### src/rtl/fft_pkg.sv
// Shared definitions for the FFT frame sequencer: frame length, FSM state
// encoding, index/counter widths, bit-reversal and sample-width helpers.
// No ports; imported by fft_frame_buf and fft_seq_ctrl.
package fft_pkg;

  localparam int FRAME_LEN = 8;
  localparam int IDX_W     = 3;
  localparam int LAT_W     = 4;

  typedef enum logic [1:0] {
    LOAD  = 2'd0,
    ISSUE = 2'd1,
    WAIT  = 2'd2,
    DRAIN = 2'd3
  } state_t;

  // 3-bit bit reversal: 0,1,2,3,4,5,6,7 -> 0,4,2,6,1,5,3,7
  function automatic logic [IDX_W-1:0] bitrev3(input logic [IDX_W-1:0] i);
    return {i[0], i[1], i[2]};
  endfunction

  // Sample width for a given N: W = 2**N
  function automatic int width(input int n);
    return 2 ** n;
  endfunction

endpackage

### src/rtl/fft_frame_buf.sv
// Eight-slot sample register buffer with single-slot write or whole-frame load.
// Latency: writes visible on the flat read port the cycle after the write edge.
// Backpressure: none; the caller decides when to write.
// Ports: clk, rst (sync, active-high, clears all slots); wr_en/wr_idx/wr_data
// write one slot; ld_en/ld_frame load all slots (ld_en has priority);
// rd_frame presents slot k at bits [k*W +: W].
module fft_frame_buf
  import fft_pkg::*;
#(
  parameter int W = 16
) (
  input  logic                   clk,
  input  logic                   rst,
  input  logic                   wr_en,
  input  logic [IDX_W-1:0]       wr_idx,
  input  logic [W-1:0]           wr_data,
  input  logic                   ld_en,
  input  logic [FRAME_LEN*W-1:0] ld_frame,
  output logic [FRAME_LEN*W-1:0] rd_frame
);

  logic [W-1:0] mem [FRAME_LEN];

  always_ff @(posedge clk) begin
    if (rst) begin
      for (int i = 0; i < FRAME_LEN; i++) mem[i] <= '0;
    end else if (ld_en) begin
      for (int i = 0; i < FRAME_LEN; i++) mem[i] <= ld_frame[i*W +: W];
    end else if (wr_en) begin
      mem[wr_idx] <= wr_data;
    end
  end

  for (genvar g = 0; g < FRAME_LEN; g++) begin : g_rd
    assign rd_frame[g*W +: W] = mem[g];
  end

endmodule

### src/rtl/fft_seq_ctrl.sv
// Sequencer that collects 8 samples, issues them as one frame to an FFT
// datapath, captures the result LAT cycles later and streams it out in order.
// Backpressure: s_ready only in LOAD; output holds while m_ready is low.
// Ports: clk, rst (sync, active-high); s_valid/s_ready/s_data input stream;
// dp_start/dp_in frame issue, dp_res result frame; m_valid/m_ready/m_data/
// m_last output stream (m_last on slot 7); busy high outside LOAD.
// Build option: FFT_SEQ_CTRL_BITREV_EN stores input sample n in slot bitrev3(n).
module fft_seq_ctrl
  import fft_pkg::*;
#(
  parameter int N   = 4,
  parameter int LAT = 3,               // legal 1..15
  localparam int W  = width(N)
) (
  input  logic                   clk,
  input  logic                   rst,
  input  logic                   s_valid,
  output logic                   s_ready,
  input  logic [W-1:0]           s_data,
  output logic                   dp_start,
  output logic [FRAME_LEN*W-1:0] dp_in,
  input  logic [FRAME_LEN*W-1:0] dp_res,
  output logic                   m_valid,
  input  logic                   m_ready,
  output logic [W-1:0]           m_data,
  output logic                   m_last,
  output logic                   busy
);

  localparam logic [LAT_W-1:0] LAT_LAST = LAT_W'(LAT - 1);

  state_t             state, state_nxt;
  logic [IDX_W-1:0]   idx, idx_nxt;
  logic [LAT_W-1:0]   lat, lat_nxt;
  logic               load_st, issue_st, drain_st;
  logic               in_we, cap;
  logic [IDX_W-1:0]   wr_idx;
  logic [FRAME_LEN*W-1:0] in_frame, res_frame;

  always_ff @(posedge clk) begin
    if (rst) begin
      state <= LOAD;
      idx   <= '0;
      lat   <= '0;
    end else begin
      state <= state_nxt;
      idx   <= idx_nxt;
      lat   <= lat_nxt;
    end
  end

  always_comb begin
    state_nxt = state;
    idx_nxt   = idx;
    lat_nxt   = lat;
    load_st   = 1'b0;
    issue_st  = 1'b0;
    drain_st  = 1'b0;
    cap       = 1'b0;
    case (state)
      LOAD: begin
        load_st = 1'b1;
        if (s_valid) begin
          // idx wraps 7->0, so it is already cleared for DRAIN's reuse
          idx_nxt = idx + 3'd1;
          if (idx == 3'd7) state_nxt = ISSUE;
        end
      end
      ISSUE: begin
        issue_st  = 1'b1;
        lat_nxt   = '0;
        state_nxt = WAIT;
      end
      WAIT: begin
        // lat reads k-1 on the k-th cycle after dp_start, so the capture
        // lands exactly LAT cycles after the strobe
        lat_nxt = lat + 4'd1;
        if (lat == LAT_LAST) begin
          cap       = 1'b1;
          state_nxt = DRAIN;
        end
      end
      DRAIN: begin
        drain_st = 1'b1;
        if (m_ready) begin
          idx_nxt = idx + 3'd1;
          if (idx == 3'd7) state_nxt = LOAD;
        end
      end
      default: state_nxt = LOAD;
    endcase
  end

  assign in_we = load_st & s_valid & ~rst;

`ifdef FFT_SEQ_CTRL_BITREV_EN
  assign wr_idx = bitrev3(idx);
`else
  assign wr_idx = idx;
`endif

  fft_frame_buf #(.W(W)) u_in_buf (
    .clk      (clk),
    .rst      (rst),
    .wr_en    (in_we),
    .wr_idx   (wr_idx),
    .wr_data  (s_data),
    .ld_en    (1'b0),
    .ld_frame ('0),
    .rd_frame (in_frame)
  );

  fft_frame_buf #(.W(W)) u_res_buf (
    .clk      (clk),
    .rst      (rst),
    .wr_en    (1'b0),
    .wr_idx   ('0),
    .wr_data  ('0),
    .ld_en    (cap & ~rst),
    .ld_frame (dp_res),
    .rd_frame (res_frame)
  );

  // Outputs are forced to idle while rst is high, including the first reset
  // cycle before the state register has been cleared.
  always_comb begin
    s_ready  = load_st & ~rst;
    dp_start = issue_st & ~rst;
    m_valid  = drain_st & ~rst;
    m_last   = drain_st & ~rst & (idx == 3'd7);
    busy     = ~load_st & ~rst;
    dp_in    = rst ? '0 : in_frame;
    m_data   = rst ? '0 : res_frame[idx*W +: W];
  end

endmodule

### config.mk
export PLATFORM = ihp-sg13g2
export DESIGN_NAME = fft_seq_ctrl
export DESIGN_NICKNAME = d
export VERILOG_FILES = /design/src/rtl/fft_pkg.sv /design/src/rtl/fft_frame_buf.sv /design/src/rtl/fft_seq_ctrl.sv
export SDC_FILE = /design/constraint.sdc
export NUM_CORES = 1
export LEC_CHECK = 0
export ABC_AREA = 1
export BUFFER_PORTS_ARGS = -buffer_cell sg13g2_buf_2
export CAP_MARGIN = 20
export CORE_MARGIN = 22
export CORE_UTILIZATION = 55
export CTS_CLUSTER_SIZE = 5
export DETAILED_ROUTE_END_ITERATION = 10
export PLACE_DENSITY_LB_ADDON = 0.15
export SLEW_MARGIN = 20
export SYNTH_ARGS = -nofsm -noshare
export SYNTH_HDL_FRONTEND = slang
export SYNTH_SLANG_ARGS = --single-unit
### constraint.sdc
create_clock -name clk -period 1.35 [get_ports clk]
set_clock_uncertainty 0.2 [all_clocks]
set_input_delay 0.0675 -clock clk [delete_from_list [all_inputs] [get_ports clk]]
set_output_delay 0.0675 -clock clk [all_outputs]
set_load 0.03 [all_outputs]
### ihp-sg13g2_excerpts/config.mk
# Excerpt of ihp-sg13g2/config.mk
# The design's config.mk overrides what is set with ?=.
export DONT_USE_CELLS += \
sg13g2_lgcp_1 \
sg13g2_sighold \
sg13g2_slgcp_1 \
sg13g2_dfrbp_2
export CORE_MARGIN ?= 17.5
export PLACE_DENSITY ?= 0.65
export MIN_ROUTING_LAYER    ?= Metal2
export MAX_ROUTING_LAYER    ?= Metal5
### ihp-sg13g2_excerpts/tech.lef
# Excerpt of ihp-sg13g2/lef/sg13g2_tech.lef
LAYER Metal1
  TYPE ROUTING ;
  DIRECTION HORIZONTAL ;
  PITCH 0.42 ;
  WIDTH 0.16 ;
END Metal1
LAYER Metal2
  TYPE ROUTING ;
  DIRECTION VERTICAL ;
  PITCH 0.48 ;
  WIDTH 0.20 ;
END Metal2
LAYER Metal3
  TYPE ROUTING ;
  DIRECTION HORIZONTAL ;
  PITCH 0.42 ;
  WIDTH 0.20 ;
END Metal3
LAYER Metal4
  TYPE ROUTING ;
  DIRECTION VERTICAL ;
  PITCH 0.48 ;
  WIDTH 0.20 ;
END Metal4
LAYER Metal5
  TYPE ROUTING ;
  DIRECTION HORIZONTAL ;
  PITCH 0.42 ;
  WIDTH 0.20 ;
END Metal5
# Excerpt of ihp-sg13g2/lef/sg13g2_stdcell.lef
SITE CoreSite
  CLASS CORE ;
  SIZE 0.48 BY 3.78 ;
END CoreSite
### ihp-sg13g2_excerpts/setRC.tcl
# Excerpt of ihp-sg13g2/setRC.tcl
# Resistance in kohm and capacitance in pF, per um of wire. Final timing uses extracted values instead.
set_layer_rc -layer Metal2 -resistance 2.53519E-03 -capacitance 1.69121E-04
set_layer_rc -layer Metal3 -resistance 1.54329E-03 -capacitance 1.82832E-04
set_layer_rc -layer Metal4 -resistance 6.31424E-04 -capacitance 1.66454E-04
set_layer_rc -layer Metal5 -resistance 6.84051E-04 -capacitance 8.57431E-05
set_wire_rc -signal -resistance 2.07259E-03 -capacitance 1.73072E-04
set_wire_rc -clock -resistance 2.48603E-03 -capacitance 1.44812E-04
### ihp-sg13g2_excerpts/cells.lib
/* Excerpt of the cell library that the flow read, with its values unchanged. Cells: for some kinds
   of gate, the type with the most total area after synthesis of run 1. It also covers part of the
   worst setup path after synthesis of run 1. Delay tables are given for some arcs of that path, cut
   to the rows and columns near its slews and loads. The other tables are samples, cut to their
   first index points. Other cells, attributes and tables are omitted. */
/* ihp-sg13g2/lib/sg13g2_stdcell_typ_1p20V_25C.lib */
library (sg13g2_stdcell_typ_1p20V_25C) {
  delay_model : table_lookup;
  capacitive_load_unit (1,pf);
  leakage_power_unit : "1pW";
  time_unit : "1ns";
  voltage_unit : "1V";
  nom_temperature : 25;
  nom_voltage : 1.2;
  operating_conditions (sg13g2_stdcell_typ_1p20V_25C) {
    process : 1;
    temperature : 25;
    voltage : 1.2;
  }
  power_lut_template (POWER_7x7ds1) {
    variable_1 : input_transition_time;
    variable_2 : total_output_net_capacitance;
  }
  lu_table_template (TIMING_DELAY_7x7ds1) {
    variable_1 : input_net_transition;
    variable_2 : total_output_net_capacitance;
  }
  power_lut_template (passive_POWER_7x1ds1) {
    variable_1 : input_transition_time;
  }
  cell (sg13g2_buf_8) {
    area : 23.5872;
    pin (X) {
      direction : "output";
      function : "A";
      max_capacitance : 2.4;
      timing () {
        related_pin : "A";
        timing_sense : positive_unate;
        timing_type : combinational;
        cell_rise (TIMING_DELAY_7x7ds1) {
          index_1 ("0.0186, 0.0966");
          index_2 ("0.001, 0.1872, 0.312");
          values ( \
            "0.0558704, 0.128711, 0.172578", \
            "0.0936785, 0.167695, 0.211413" \
          );
        }
      }
    }
    pin (A) {
      direction : "input";
      capacitance : 0.00856578;
    }
  }
  cell (sg13g2_dfrbpq_1) {
    area : 48.9888;
    cell_leakage_power : 510.516;
    pin (Q) {
      direction : "output";
      function : "IQ";
      max_capacitance : 0.3;
      timing () {
        related_pin : "CLK";
        timing_sense : non_unate;
        timing_type : rising_edge;
        cell_fall (TIMING_DELAY_7x7ds1) {
          index_1 ("0.0186, 0.0966");
          index_2 ("0.001, 0.0234, 0.039");
          values ( \
            "0.154285, 0.209118, 0.243731", \
            "0.191894, 0.246853, 0.281603" \
          );
        }
      }
    }
    pin (CLK) {
      direction : "input";
      capacitance : 0.00276968;
      internal_power () {
        rise_power (passive_POWER_7x1ds1) {
          index_1 ("0.0186, 0.0966");
          values ( \
            "0.0110468, 0.0106605" \
          );
        }
      }
    }
    pin (D) {
      direction : "input";
      capacitance : 0.00141962;
    }
    pin (RESET_B) {
      direction : "input";
      capacitance : 0.00508666;
    }
    ff (IQ,IQN) {
      clear : "RESET_B'";
      clocked_on : "CLK";
      next_state : "D";
    }
  }
  cell (sg13g2_inv_1) {
    area : 5.4432;
    cell_leakage_power : 63.0032;
    pin (Y) {
      direction : "output";
      function : "!(A)";
      max_capacitance : 0.3;
    }
    pin (A) {
      direction : "input";
      capacitance : 0.00286745;
    }
  }
  cell (sg13g2_nand2_1) {
    area : 7.2576;
    cell_leakage_power : 81.2456;
    pin (Y) {
      direction : "output";
      function : "!(A*B)";
      max_capacitance : 0.3;
    }
    pin (A) {
      direction : "input";
      capacitance : 0.00288593;
    }
    pin (B) {
      direction : "input";
      capacitance : 0.00297812;
    }
  }
  cell (sg13g2_nand2_2) {
    area : 10.8864;
    pin (Y) {
      direction : "output";
      function : "!(A*B)";
      max_capacitance : 0.6;
      timing () {
        related_pin : "A";
        timing_sense : negative_unate;
        timing_type : combinational;
        cell_rise (TIMING_DELAY_7x7ds1) {
          index_1 ("0.0186, 0.0966, 0.174");
          index_2 ("0.001, 0.0468, 0.078");
          values ( \
            "0.0204448, 0.0866931, 0.130066", \
            "0.0389719, 0.129352, 0.17423", \
            "0.0479238, 0.162963, 0.213153" \
          );
        }
      }
    }
    pin (A) {
      direction : "input";
      capacitance : 0.00559162;
    }
    pin (B) {
      direction : "input";
      capacitance : 0.00571313;
    }
  }
  cell (sg13g2_nor2_2) {
    area : 10.8864;
    pin (Y) {
      direction : "output";
      function : "!(A+B)";
      max_capacitance : 0.3;
      timing () {
        related_pin : "B";
        timing_sense : negative_unate;
        timing_type : combinational;
        cell_rise (TIMING_DELAY_7x7ds1) {
          index_1 ("0.0966, 0.174");
          index_2 ("0.001, 0.0234, 0.039");
          values ( \
            "0.0515849, 0.133242, 0.179925", \
            "0.062146, 0.161613, 0.212425" \
          );
        }
      }
    }
    pin (A) {
      direction : "input";
      capacitance : 0.00580332;
    }
    pin (B) {
      direction : "input";
      capacitance : 0.00560432;
    }
  }
  cell (sg13g2_nor3_2) {
    area : 16.3296;
    pin (Y) {
      direction : "output";
      function : "!(A+B+C)";
      max_capacitance : 0.6;
      timing () {
        related_pin : "C";
        timing_sense : negative_unate;
        timing_type : combinational;
        cell_rise (TIMING_DELAY_7x7ds1) {
          index_1 ("0.0186, 0.0966");
          index_2 ("0.001, 0.0468, 0.078");
          values ( \
            "0.0462979, 0.253526, 0.390759", \
            "0.0695274, 0.282839, 0.420789" \
          );
        }
      }
    }
    pin (A) {
      direction : "input";
      capacitance : 0.00575969;
    }
    pin (B) {
      direction : "input";
      capacitance : 0.0057518;
    }
    pin (C) {
      direction : "input";
      capacitance : 0.00557185;
    }
  }
  cell (sg13g2_o21ai_1) {
    area : 9.072;
    cell_leakage_power : 126.64;
    pin (Y) {
      direction : "output";
      function : "!((A1+A2)*B1)";
      max_capacitance : 0.3;
      timing () {
        related_pin : "A2";
        timing_sense : negative_unate;
        timing_type : combinational;
        cell_fall (TIMING_DELAY_7x7ds1) {
          index_1 ("0.0186, 0.0966, 0.174");
          index_2 ("0.001, 0.0234");
          values ( \
            "0.0393224, 0.133673", \
            "0.0625656, 0.168741", \
            "0.0752713, 0.197652" \
          );
        }
      }
      internal_power () {
        related_pin : "B1";
        rise_power (POWER_7x7ds1) {
          index_1 ("0.0186, 0.0966");
          index_2 ("0.001, 0.0234");
          values ( \
            "0.00172614, 0.00224959", \
            "0.00156982, 0.00200902" \
          );
        }
      }
    }
    pin (A1) {
      direction : "input";
      capacitance : 0.00337155;
    }
    pin (A2) {
      direction : "input";
      capacitance : 0.0033406;
    }
    pin (B1) {
      direction : "input";
      capacitance : 0.00320963;
    }
  }
}
# Word level (Yosys, flattened, before mapping)
# Memories as Yosys holds them, arrays and structs flattened.
# Cells that the tools add are included.
dict set report word_totals {
  mem_bits_rw 256
  ff_bits 9
  out_inout_bits 149
  memories 2
}
# memory words width rd rd_clocked_by_memory_dff write_ports line_no
set memory_table {}
lappend memory_table {u_in_buf.mem 8 16 8 0 8 fft_frame_buf.sv:22} ;# logic [W-1:0] mem [FRAME_LEN];
lappend memory_table {u_res_buf.mem 8 16 8 0 8 fft_frame_buf.sv:22}
dict set report op_classes {
  bitwise 18
  n_eq_ne 10
  n_mux 36
  n_reduce_logical 6
  n_addsub 2
  n_shift 1
}
# cell count
set op_table {}
lappend op_table {{2-to-1 mux 16 bit} 10}
lappend op_table {{2-to-1 mux 128 bit} 1}
lappend op_table {{indexed part select 128 x 8 -> 16 bit} 1}
lappend op_table {{OR reduction 16 bit} 1}
lappend op_table {{2-to-1 mux 1 bit} 14}
lappend op_table {{2-to-1 mux 2 bit} 5}
lappend op_table {{!= test 2 bit, second input constant} 5}
lappend op_table {{2-to-1 mux 3 bit} 3}
lappend op_table {{bitwise AND 1 bit} 8}
lappend op_table {{bitwise OR 1 bit} 8}
lappend op_table {{one-hot mux 2 bit (4 select lines)} 1}
lappend op_table {{one-hot mux 4 bit (2 select lines)} 1}
lappend op_table {{one-hot mux 3 bit (2 select lines)} 1}
lappend op_table {{AND reduction 5 bit} 1}
lappend op_table {{adder 4 x 1 -> 4 bit, second input constant} 1}
lappend op_table {{equality test 2 bit, second input constant} 2}
lappend op_table {{equality test 4 x 2 -> 1 bit, second input constant} 1}
lappend op_table {{nonzero test 2 bit} 2}
lappend op_table {{adder 3 x 1 -> 3 bit, second input constant} 1}
lappend op_table {{equality test 3 bit, second input constant} 1}
lappend op_table {{AND reduction 3 bit} 1}
lappend op_table {{equality test 2 x 1 -> 1 bit, second input constant} 1}
lappend op_table {{zero test 2 bit} 1}
lappend op_table {{NOT 1 bit} 2}

# Logic depth before layout (Yosys ltp)
# Gate-level depths: netlist of run 1.
dict set report depth {
  depth_word 9
  ltp_mapped 10
}

# Hierarchy
# Synthesis of run 1 repeated with hierarchy kept, for this count alone.
dict set report hier_totals {
  cells_unflattened 2277
  area_unflattened_um2 32341.6
}
# module seq_area_each_um2 n_inst area_each_um2 cells_per_inst
set modules_own_cells {}
lappend modules_own_cells {{fft_frame_buf (u_in_buf)} 6270.6 1 14368.2 880}
lappend modules_own_cells {{fft_frame_buf (u_res_buf)} 6270.6 1 13076.4 887}
lappend modules_own_cells {fft_seq_ctrl 440.9 1 4897.0 510}

# Least setup slack after synthesis of run 1
# OpenSTA, ideal clock, no wires.
dict set report synth_path {
  path_type {register to register}
  start {register state[0]}
  end {memory u_in_buf.mem[16][10], in the netlist u_in_buf.mem[4][10]}
  arrival_time_ns 1.026
  required_time_ns 1.028
  n_path_buf 2
  stages_incl_launch_ff 9
  slack_ns 0.003
  cell_sequence {dfrbpq_1 -> buf_4 -> nor3_2 -> nand2_2 -> nor2_2 -> nand2_2 -> nand2_2 -> buf_8 -> o21ai_1}
}
# item line_no
set synth_rtl {}
lappend synth_rtl {{start, declared} fft_seq_ctrl.sv:32} ;# state_t state, state_nxt;
lappend synth_rtl {{start signal, assigned} fft_seq_ctrl.sv:46} ;# state <= state_nxt;
lappend synth_rtl {{end, declared} fft_frame_buf.sv:22}

# Worst setup path in the final report of run 1
dict set report layout_path {
  start {register idx[0]}
  end {output port m_data[8]}
}
dict set report layout_between {
  elab_chain_len 2
}
# item line_no
set layout_lines {}
lappend layout_lines {{start, declared} fft_seq_ctrl.sv:33} ;# logic [IDX_W-1:0] idx, idx_nxt;
lappend layout_lines {{start signal, assigned} fft_seq_ctrl.sv:47} ;# idx <= idx_nxt;
lappend layout_lines {{indexed part select 128 x 8 -> 16 bit} fft_seq_ctrl.sv:133} ;# m_data = rst ? '0 : res_frame[idx*W +: W];
lappend layout_lines {{2-to-1 mux 16 bit} fft_seq_ctrl.sv:133}
lappend layout_lines {{end, declared} fft_seq_ctrl.sv:25} ;# output logic [W-1:0] m_data,
# Every way passes these cells.

# Use of the excerpt's cells after synthesis of run 1
# cell count total_area_um2
set synth_cell_usage {}
lappend synth_cell_usage {dfrbpq_1 265 12982.0}
lappend synth_cell_usage {o21ai_1 283 2567.4}
lappend synth_cell_usage {nand2_1 308 2235.3}
lappend synth_cell_usage {inv_1 265 1442.4}
lappend synth_cell_usage {buf_8 17 401.0}
lappend synth_cell_usage {nand2_2 16 174.2}
lappend synth_cell_usage {nor2_2 9 98.0}
lappend synth_cell_usage {nor3_2 1 16.3}
lappend synth_cell_usage {{types not in the excerpt (15)} 378 3172.9}
lappend synth_cell_usage {{all cells} 1542 23089.6}

# Slew, load and delay along the worst setup path after synthesis of run 1
# OpenSTA, ideal clock, no wires.
dict set report synth_launch {
  path_type {register to register}
  launch_clk_at_ns 0.0000
}
# cell pins edge_in_out input_slew_ns fanout output_load_pF cell_delay_ns out_arrival_ns
set synth_arcs {}
lappend synth_arcs {dfrbpq_1 CLK->Q rise->fall 0.0000 1 0.0036 0.1515 0.1515}
lappend synth_arcs {buf_4 A->X fall->fall 0.0218 6 0.0224 0.0788 0.2304}
lappend synth_arcs {nor3_2 C->Y fall->rise 0.0321 3 0.0388 0.2222 0.4526}
lappend synth_arcs {nand2_2 A->Y rise->fall 0.2734 5 0.0250 0.1604 0.6130}
lappend synth_arcs {nor2_2 B->Y fall->rise 0.1258 2 0.0114 0.0965 0.7095}
lappend synth_arcs {nand2_2 A->Y rise->fall 0.0814 2 0.0165 0.0843 0.7938}
lappend synth_arcs {nand2_2 A->Y fall->rise 0.0733 7 0.0299 0.0859 0.8797}
lappend synth_arcs {buf_8 A->X rise->rise 0.0824 10 0.0353 0.1004 0.9800}
lappend synth_arcs {o21ai_1 A2->Y rise->fall 0.0336 1 0.0014 0.0456 1.0257}
dict set report synth_capture {
  arrival_time_ns 1.0257
  required_time_ns 1.0283
  slack_ns 0.0026
}

==> results of run 1 <==
==> worst paths after layout <==
kind	to	slack (ns)	cells after the start
hold / removal	u_in_buf.mem[4][10]	0.07	8
setup reg to reg	u_in_buf.mem[7][1]	-0.12	9
setup / recovery	m_data[8]	-0.43	9
hold reg to reg	u_in_buf.mem[6][12]	0.10	2
==> per-layer routing <==
layer / global-route usage, % / share of wire, %
Metal5: 0 / 0.15
Metal4: 1.908 / 14
Metal2: 37.52 / 48
Metal3: 19.93 / 38
==> cell usage in the layout (no fill, tap or decap), types with 16 or more instances in the layout <==
master and n:
buf_2 319, o21ai_1 283, tiehi 265, inv_1 262, dfrbpq_1 260, nand2_1 192
nor2_1 160, dlygate4sd3_1 147, nand2_2 132, buf_8 100, buf_1 98, buf_16 79
a21oi_1 26, a21oi_2 24, buf_4 21, nor2_2 18, nand3_1 16
==> power by group through the flow <==
stage | clock network (mW) | logic [mW] | registers (mW)
after floorplan | 0 | 0.578 | 10.9
after global placement | 0 | 1.06 | 10.9
after detailed placement | 0 | 1.07 | 10.9
after CTS | 9.17 | 1.48 | 10.8
after global routing | 9.56 | 1.91 | 10.8
final | 9.33 | 1.82 | 10.8
==> area by class of cell <==
cell class	count	area share (%)
tie	265	5.223
timing repair buffer	700	25.84
sequential	265	35.28
multi-input combinational	899	21.90
clock buffer	65	7.475
inverter	276	4.277
==> worst max-delay path, cell delays in order, from the launching register on <==
cell and delay [ns]:
dfrbpq_2 0.23, buf_8 0.10, nand3_1 0.14, buf_1 0.11, buf_4 0.09, buf_4 0.08, o21ai_1 0.13, nor3_1 0.08
nor2_1 0.08, buf_2 0.14
==> sequential cells by signal, summed over array words and instances, names as in the netlist <==
register,cells
u_in_buf.mem,128
u_res_buf.mem,128
state,2
idx,3
lat,4
==> synthesized netlist by cell type (all sizes together) <==
cell type	number	share of area, %
xnor2	2	0.13
xor2	1	0.063
nor2	178	5.7
nand2	324	10
nor2b	6	0.24
o21ai	283	11
a22oi	13	0.61
nor3	24	0.97
nand3	16	0.63
and2	2	0.079
inv	276	6.7
buf	101	5.1
tiehi	1	0.031
a21oi	50	2.0
dfrbpq	265	56
==> cell families (layout without fill, tap and decap cells) <==
kind of cell              count (synthesis)  count (layout)
buffers and inverters                   377            1041
other                                     1             265
xor gates and xnor gates                  3               3
DFF                                     265             265
AOI/OAI and AO/OA                       346             346
and+or+nand+nor                         550             550
==> stage by stage <==
step	power, mW	TNS (ns)	instances	utilization [%]	setup WS [ns]
finish	21.94	-9.520	2470	88.22	-0.4346
global route	22.26	-20.07	2470	88.22	-0.5127
CTS	21.44	-15.72	2417	82.75	-0.2859
detailed placement	11.94	-1.535	2183	68.54	-0.07459
global placement	11.92	-0.3118	2183	68.54	-0.07512
floorplan	11.44	0	1806	-	0.002618
==> timing repair <==
| action | CTS | global route |
|---|---|---|
| endpoints found under the setup margin | 98 | 349 |
| endpoints found under the hold margin | 262 | 0 |
| setup buffers | 22 | 58 |
| resized for setup | 88 | 288 |
| hold buffers | 148 | 0 |
| pin swaps | 28 | 51 |
==> flow_summary.yaml, run 1 <==
clock_tree:
  root_buffer: "buf_8"
  cts_tree: "done"
  cts_made_buffers: 62
  clk_path_buf_depth: 3
  clk_pin_slew_ns: 0.02
  cts_sinks: 265
  htreeDepth: 3
  insertion_delay_ns: 0.34
worst_setup_path:
  worst-path-max-fanout: 4
  r2r_start: "idx[0]"
  required_ns: 1.08
  end_kind: "primary output"
  critPathArrivalTime_ns: 1.52
  start_kind: "register"
  criticalPathCategory: "reg2out"
  crit_start: "idx[0]"
layout:
  syn2layout_area_growth_pct: 59.47
  fillers: 1086
  nets: 2617
  multi_input_area_um2: 8065
  drive_above_1_share_pct: 29.43
  register_area_um2: 12990
  antenna_cells: 0
  final_area_um2: 36820
timing:
  fin_hold_ws_ns: 0.07350
  setup_ws_ns: -0.4346
  rsz0062_at_grt: "yes"
  hold_violations: 0
  max_freq_mhz: 560.3
  finalSetupViolations: 84
  fin_crit_ns: 1.785
  slew_headroom_pct: 89.15
  finalCritPeriodShare_pct: 132.2
  drv_fanout: 0
  drv_slew: 0
  worstMarginPinSlew_ns: 0.2720
routing:
  viasPerCell: 5.955
  num_vias: 14710
  route.metal3.wl_um: 30570
  post_drt_wl_per_cell_um: 32.82
  wl_um: 81060
  drt_iter0_drc: 1705
  metal4_length_um: 11600
  drc_errors: 0
  drt_first_pass_iters: 5
  wl_metal2_um: 38760
  postRouteAntennaNets: 0
yosys:
  yosys.area_share.simple_pct: 18.09
  synth_compound_area_share_pct: 13.69
  ys_warn_count: 1
  synth_xor_area_share_pct: 0.1886
  synth_area_um2: 23090
  seq_area_frac_synth_pct: 56.22
  synthMuxAreaShare_pct: 0
  synth_cell_types: 23
  synth_comb_area_leader: "simple AND/OR/NAND/NOR gates"
  ys_ff_latch: 265
  syn_avg_cell_area_um2: 14.97
  synthCells: 1542
floorplanning:
  taps: 0
  die_x_um: 248.9
  start_util_pct: 55.32
  io_pins: 297
  die_h_um: 248.9
  dieArea_um2: 61950
  fp.coreArea_um2: 41740
  row_count: 54
placement:
  port-buffer-count: 296
  gp_congestion: 0.5805
  dpl.hpwl_um: 45520
  post_dp_cell_area_um2: 28610
power:
  seqPwrFrac_pct: 49.2
  pwr_density_cell_nw_per_um2: 595.9
  p_comb_share_pct: 8.3
  p_clk_share_pct: 42.5
  intPower_mw: 18.10
  swShare_pct: 17.52
  p_leak_nw: 751.8
  ir_drop_v: 0.01760
  switching_power_mw: 3.844
min_path:
  min_path_type: "in2reg"
  hold_start: "rst"
global_routing:
  grt_pass1_wl_um: 100200
  grt_pass1_vias: 13180
  grtUsageTotal_pct: 14.29
  grt_antenna_before_repair: 0
  grt-ovfl-total: 0
  grt_max_degree: 11
run_status:
  violations: "setup timing"
  status: "finished, violations left"
flow_run:
  maxCapViolCount: 0
Power figures use the tool's default switching activity.
==> run 2: changes to the inputs <==
CAP_MARGIN = unset   (was 20)
CORE_UTILIZATION = 59   (was 55)
clock period = 2.1 ns   (was 1.35 ns; I/O delays follow)
==> run 2 against run 1 <==
The run now ends clean. Total power decreased by 37%. Critical path depth decreased by 1. Non-clock buffer count decreased by 128. First-iteration DRC count decreased by 29%. Sequential power decreased by 36%. Utilization decreased by 4.0 points. Clock power decreased by 36%. Sequential share of layout area increased by 4.5 points. Wire length decreased by 16%. Setup slack improved by 0.55 ns. Worst hold slack improved by 0.023 ns.
==> flow_summary.yaml, run 2 (same netlist as run 1, synthesis figures left out) <==
placement:
  dpl.hpwl_um: 44860
  place_inst: 2128
  port-buffer-count: 296
  post_dp_cell_area_um2: 27460
  gp_congestion: 0.5776
  pre_cts_slack_ns: 0.4148
worst_setup_path:
  critPathArrivalTime_ns: 1.68
  worst-path-max-fanout: 8
  crit_path_max_incr_delay_ns: 0.23
  slowest_stage: "dfrbpq_1"
  cp_cell_sequence: "inv_2 > buf_2 > buf_1 > nor2_1 > nor3_1 > nor3_1 > a21oi_1 > buf_2"
  r2r_start: "state[0]"
  crit_start: "idx[0]"
  rr_worst_depth: 8
  criticalPathCategory: "reg2out"
  crit_buf_inv: 4
  required_ns: 1.79
  r2r-end: "u_res_buf.mem[1][62]"
  crit_family: "buffers and inverters"
  regToRegSetupSlack_ns: 0.28
  start_kind: "register"
  end_kind: "primary output"
layout:
  top_regs: "u_in_buf.mem: 128 flops, u_res_buf.mem: 128 flops, lat: 4 flops"
  drive_above_1_share_pct: 17.81
  final_cell_mix: "308 x buf_2, 307 x nand2_1, 283 x o21ai_1, 265 x tiehi, 264 x inv_1"
  multi_input_area_um2: 7401
  final_area_um2: 32680
  register_area_um2: 12990
  final_common_cell: "buf_2"
  post-route-util_pct: 84.27
  stdcell_count: 2342
  antenna_cells: 0
  syn2layout_area_growth_pct: 41.52
  nets: 2489
  fillers: 1259
floorplanning:
  dieArea_um2: 58480
  row_count: 52
  io_pins: 297
  die_x_um: 241.8
  die_h_um: 241.8
  fp.coreArea_um2: 38780
  start_util_pct: 59.55
  taps: 0
timing:
  worstMarginPinSlew_ns: 0.3971
  hold_violations: 0
  drv_fanout: 0
  slew_headroom_pct: 84.16
  finalSetupViolations: 0
  rsz0062_at_grt: "no"
  fin_crit_ns: 1.987
  max_freq_mhz: 503.2
  drv_slew: 0
  setup_tns_ns: 0
  setup_ws_ns: 0.1127
  finalCritPeriodShare_pct: 94.63
power:
  ir_drop_v: 0.01725
  pwr_density_cell_nw_per_um2: 420.1
  p_leak_nw: 687.9
routing:
  drt_iter0_drc: 1217
  post_drt_wl_per_cell_um: 28.93
  wl_um: 67760
  postRouteAntennaNets: 0
  drt_first_pass_iters: 5
  viasPerCell: 5.696
  num_vias: 13340
  drc_errors: 0
clock_tree:
  cts_tree: "done"
  htreeDepth: 3
  cts_sinks: 265
  post-cts-setup-buffer-count: 0
  clk_pin_slew_ns: 0.03
  clk_path_buf_depth: 3
  cts_made_buffers: 62
  insertion_delay_ns: 0.33
  root_buffer: "buf_8"
global_routing:
  grt_pass1_wl_um: 98870
  grt_max_degree: 9
  grt_pass1_vias: 12960
  grt-ovfl-total: 0
  grt_antenna_before_repair: 0
  grtUsageTotal_pct: 14.98
min_path:
  whs_endpoint: "u_res_buf.mem[0][54]"
  hold_depth: 2
  min_path_type: "reg2reg"
  hold_start: "u_res_buf.mem[0][54]"
flow_run:
  maxCapViolCount: 0
run_status:
  status: "finished clean"
[run 2: cell types whose count changed in the layout (fill, tap and decap cells not counted), moves of 11 or more]
| cell | change |
|---|---|
| buf_2 | -11 |
| buf_4 | -20 |
| a21oi_2 | -24 |
| nor3_1 | +11 |
| a21oi_1 | +24 |
| buf_8 | -91 |
| buf_16 | -23 |
| buf_1 | +16 |
| nor3_2 | -11 |
| nand2_2 | -115 |
| nand2_1 | +115 |
[run 2: repair_timing]
action / in CTS / in global routing
hold endpoints to repair: 259 / 0
setup endpoints to repair: 0 / 17
hold buffers: 149 / 0
gates resized for setup: 0 / 12
[run 2: power breakdown]
group	switching, mW	internal [mW]
Combinational	0.488	0.334
Sequential	0.0138	6.92
Clock	1.82	4.15
Total	2.32	11.4
[run 2: cell type report]
class	count	share of cell area (%)
flip-flops and latches	265	39.74
multi-input cells	899	22.65
clock buffers	65	8.423
tie cells	265	5.886
inverters	276	4.731
repair buffers	572	18.57
[run 2: worst min-delay path: cells and delay by family, from the launching register on]
kind / cells / cell delay [ns]
buffers and inverters: 1 / 0.03
AO/OA/AOI/OAI: 1 / 0.05
flip-flops: 1 / 0.18
[run 2: through the flow]
| step | hold WS (ns) | power (mW) |
|---|---|---|
| final | 0.09639 | 13.73 |
| after global routing | 0.1099 | 13.96 |
| after CTS | 0.09211 | 13.60 |
| after detailed placement | 0.07306 | 7.586 |
| after global placement | 0.06872 | 7.576 |
| after floorplan | 0.004391 | 7.355 |
[run 2: how the worst max path moves through the flow]
stage                                       to  slack [ns]  depth (start not counted)
final                               m_data[12]        0.11                          8
after CTS                            m_data[7]        0.04                          8
after detailed placement             m_data[7]        0.41                          8
after global placement    u_res_buf.mem[1][25]        0.43                         10
after floorplan            u_in_buf.mem[4][10]        0.75                          8
after global routing                 m_data[1]        0.02                          9
[run 2: layer usage]
metal   global-route usage, %  wire (µm)
Metal4                  2.295       7115
Metal5                      0         28
Metal3                  20.87      26770
Metal2                  39.06      33840
==> run 3: changes to the inputs <==
CORE_MARGIN = unset   (was 22)
==> run 3 against run 2 <==
Non-clock buffer count grew 3. Critical path type unchanged. Sequential share of layout area shrank 0.11 points. Clock power is essentially flat. Critical path depth is the same. Final cell count grew 0.13%. Combinational power grew 2%. First-iteration DRC count shrank 6.2%.
==> flow_summary.yaml, run 3 (same netlist as run 1, synthesis figures left out) <==
timing:
  finalCritPeriodShare_pct: 95.56
  slew_headroom_pct: 84.19
  fin_crit_ns: 2.007
  finalSetupViolations: 0
  hold_violations: 0
  max_freq_mhz: 498.3
  drv_fanout: 0
  drv_slew: 0
  worstMarginPinSlew_ns: 0.3964
  setup_tns_ns: 0
routing:
  drt_first_pass_iters: 5
  wl_metal2_um: 34420
  metal4_length_um: 6749
  route.metal3.wl_um: 26370
  drt_iter0_drc: 1142
  drc_errors: 0
  num_vias: 13450
  post_drt_wl_per_cell_um: 28.82
  wl_um: 67590
  postRouteAntennaNets: 0
  viasPerCell: 5.736
floorplanning:
  dieArea_um2: 54210
  start_util_pct: 60.71
  taps: 0
  fp.coreArea_um2: 38030
  die_h_um: 232.8
  die_x_um: 232.8
  io_pins: 297
  row_count: 51
run_status:
  status: "finished clean"
placement:
  post_dp_cell_area_um2: 27570
  dpl.hpwl_um: 44680
  gp_congestion: 0.5696
  port-buffer-count: 296
  place_inst: 2133
worst_setup_path:
  critPathArrivalTime_ns: 1.70
  required_ns: 1.79
  start_kind: "register"
  end_kind: "primary output"
  worst-path-max-fanout: 8
  criticalPathCategory: "reg2out"
clock_tree:
  cts_tree: "done"
  clk_path_buf_depth: 3
  insertion_delay_ns: 0.33
  cts_sinks: 265
  clk_pin_slew_ns: 0.02
  htreeDepth: 3
  root_buffer: "buf_8"
  cts_made_buffers: 62
  post-cts-setup-buffer-count: 0
layout:
  fillers: 1234
  top_regs: "u_in_buf.mem: 128 flops, u_res_buf.mem: 128 flops, lat: 4 flops"
  drive_above_1_share_pct: 18.38
  stdcell_count: 2345
  final_area_um2: 32770
  antenna_cells: 0
  final_common_cell: "buf_2"
  multi_input_area_um2: 7401
  final_cell_mix: "316 x buf_2, 307 x nand2_1, 283 x o21ai_1, 265 x tiehi, 264 x inv_1"
  nets: 2492
  register_area_um2: 12990
  syn2layout_area_growth_pct: 41.91
min_path:
  min_path_type: "reg2reg"
global_routing:
  grt_max_degree: 9
  grt_antenna_before_repair: 0
  grt_pass1_wl_um: 100100
  grt-ovfl-total: 0
  grtUsageTotal_pct: 16.16
  grt_pass1_vias: 13060
power:
  pwr_density_cell_nw_per_um2: 419.7
  p_leak_nw: 633.3
  ir_drop_v: 0.008123
flow_run:
  maxCapViolCount: 0
## run 3: layout make-up
cell class,instances,area share [%]
Timing Repair Buffer,575,18.79
Tie cell,265,5.870
Multi-Input combinational cell,899,22.59
Clock buffer,65,8.400
Inverter,276,4.718
Sequential cell,265,39.63
## run 3: timing repair
action                                  4_1_cts  5_1_grt
hold buffers                                147        0
pin swaps                                     0        1
endpoints found under the hold margin       261        0
gates resized for setup                       2       14
endpoints found under the setup margin        2       32
## run 3: per-layer routing
metal / vias up / track usage [%] / share of wire, %
Metal2: 6255 / 42.94 / 51
Metal1: 6314 / - / -
Metal4: 11 / 2.313 / 10
Metal5: - / 0 / 0.081
Metal3: 870 / 21.94 / 39
## run 3: worst paths after layout
kind              cells past startpoint                 from                    to  slack (ns)
setup / recovery                      8               idx[0]             m_data[9]        0.09
hold / removal                        2  u_res_buf.mem[1][2]   u_res_buf.mem[1][2]        0.10
setup reg to reg                      9             state[0]  u_res_buf.mem[1][57]        0.32
hold reg to reg                       2  u_res_buf.mem[1][2]   u_res_buf.mem[1][2]        0.10
## run 3: stage by stage
| step | power, mW | setup slack, ns | utilization [%] | hold slack (ns) |
|---|---|---|---|---|
| floorplan | 7.355 | 0.7526 | - | 0.004391 |
| global placement | 7.585 | 0.4331 | 72.49 | 0.07191 |
| detailed placement | 7.602 | 0.3538 | 72.49 | 0.07158 |
| CTS | 13.62 | 0.01121 | 86.06 | 0.09355 |
| global route | 14.00 | -0.002114 | 86.16 | 0.09593 |
| finish | 13.75 | 0.09324 | 86.16 | 0.1012 |
## run 3: worst max-delay path: stages (launching register included)
cell      delay, ns
dfrbpq_2       0.23
buf_4          0.12
buf_2          0.13
buf_1          0.15
nor2_1         0.13
nor3_1         0.08
nor3_1         0.22
a21oi_1        0.15
buf_2          0.15
## run 3: power breakdown
group | switching, mW | internal [mW]
clock | 1.82 | 4.15
combinational | 0.496 | 0.343
sequential | 0.0161 | 6.92
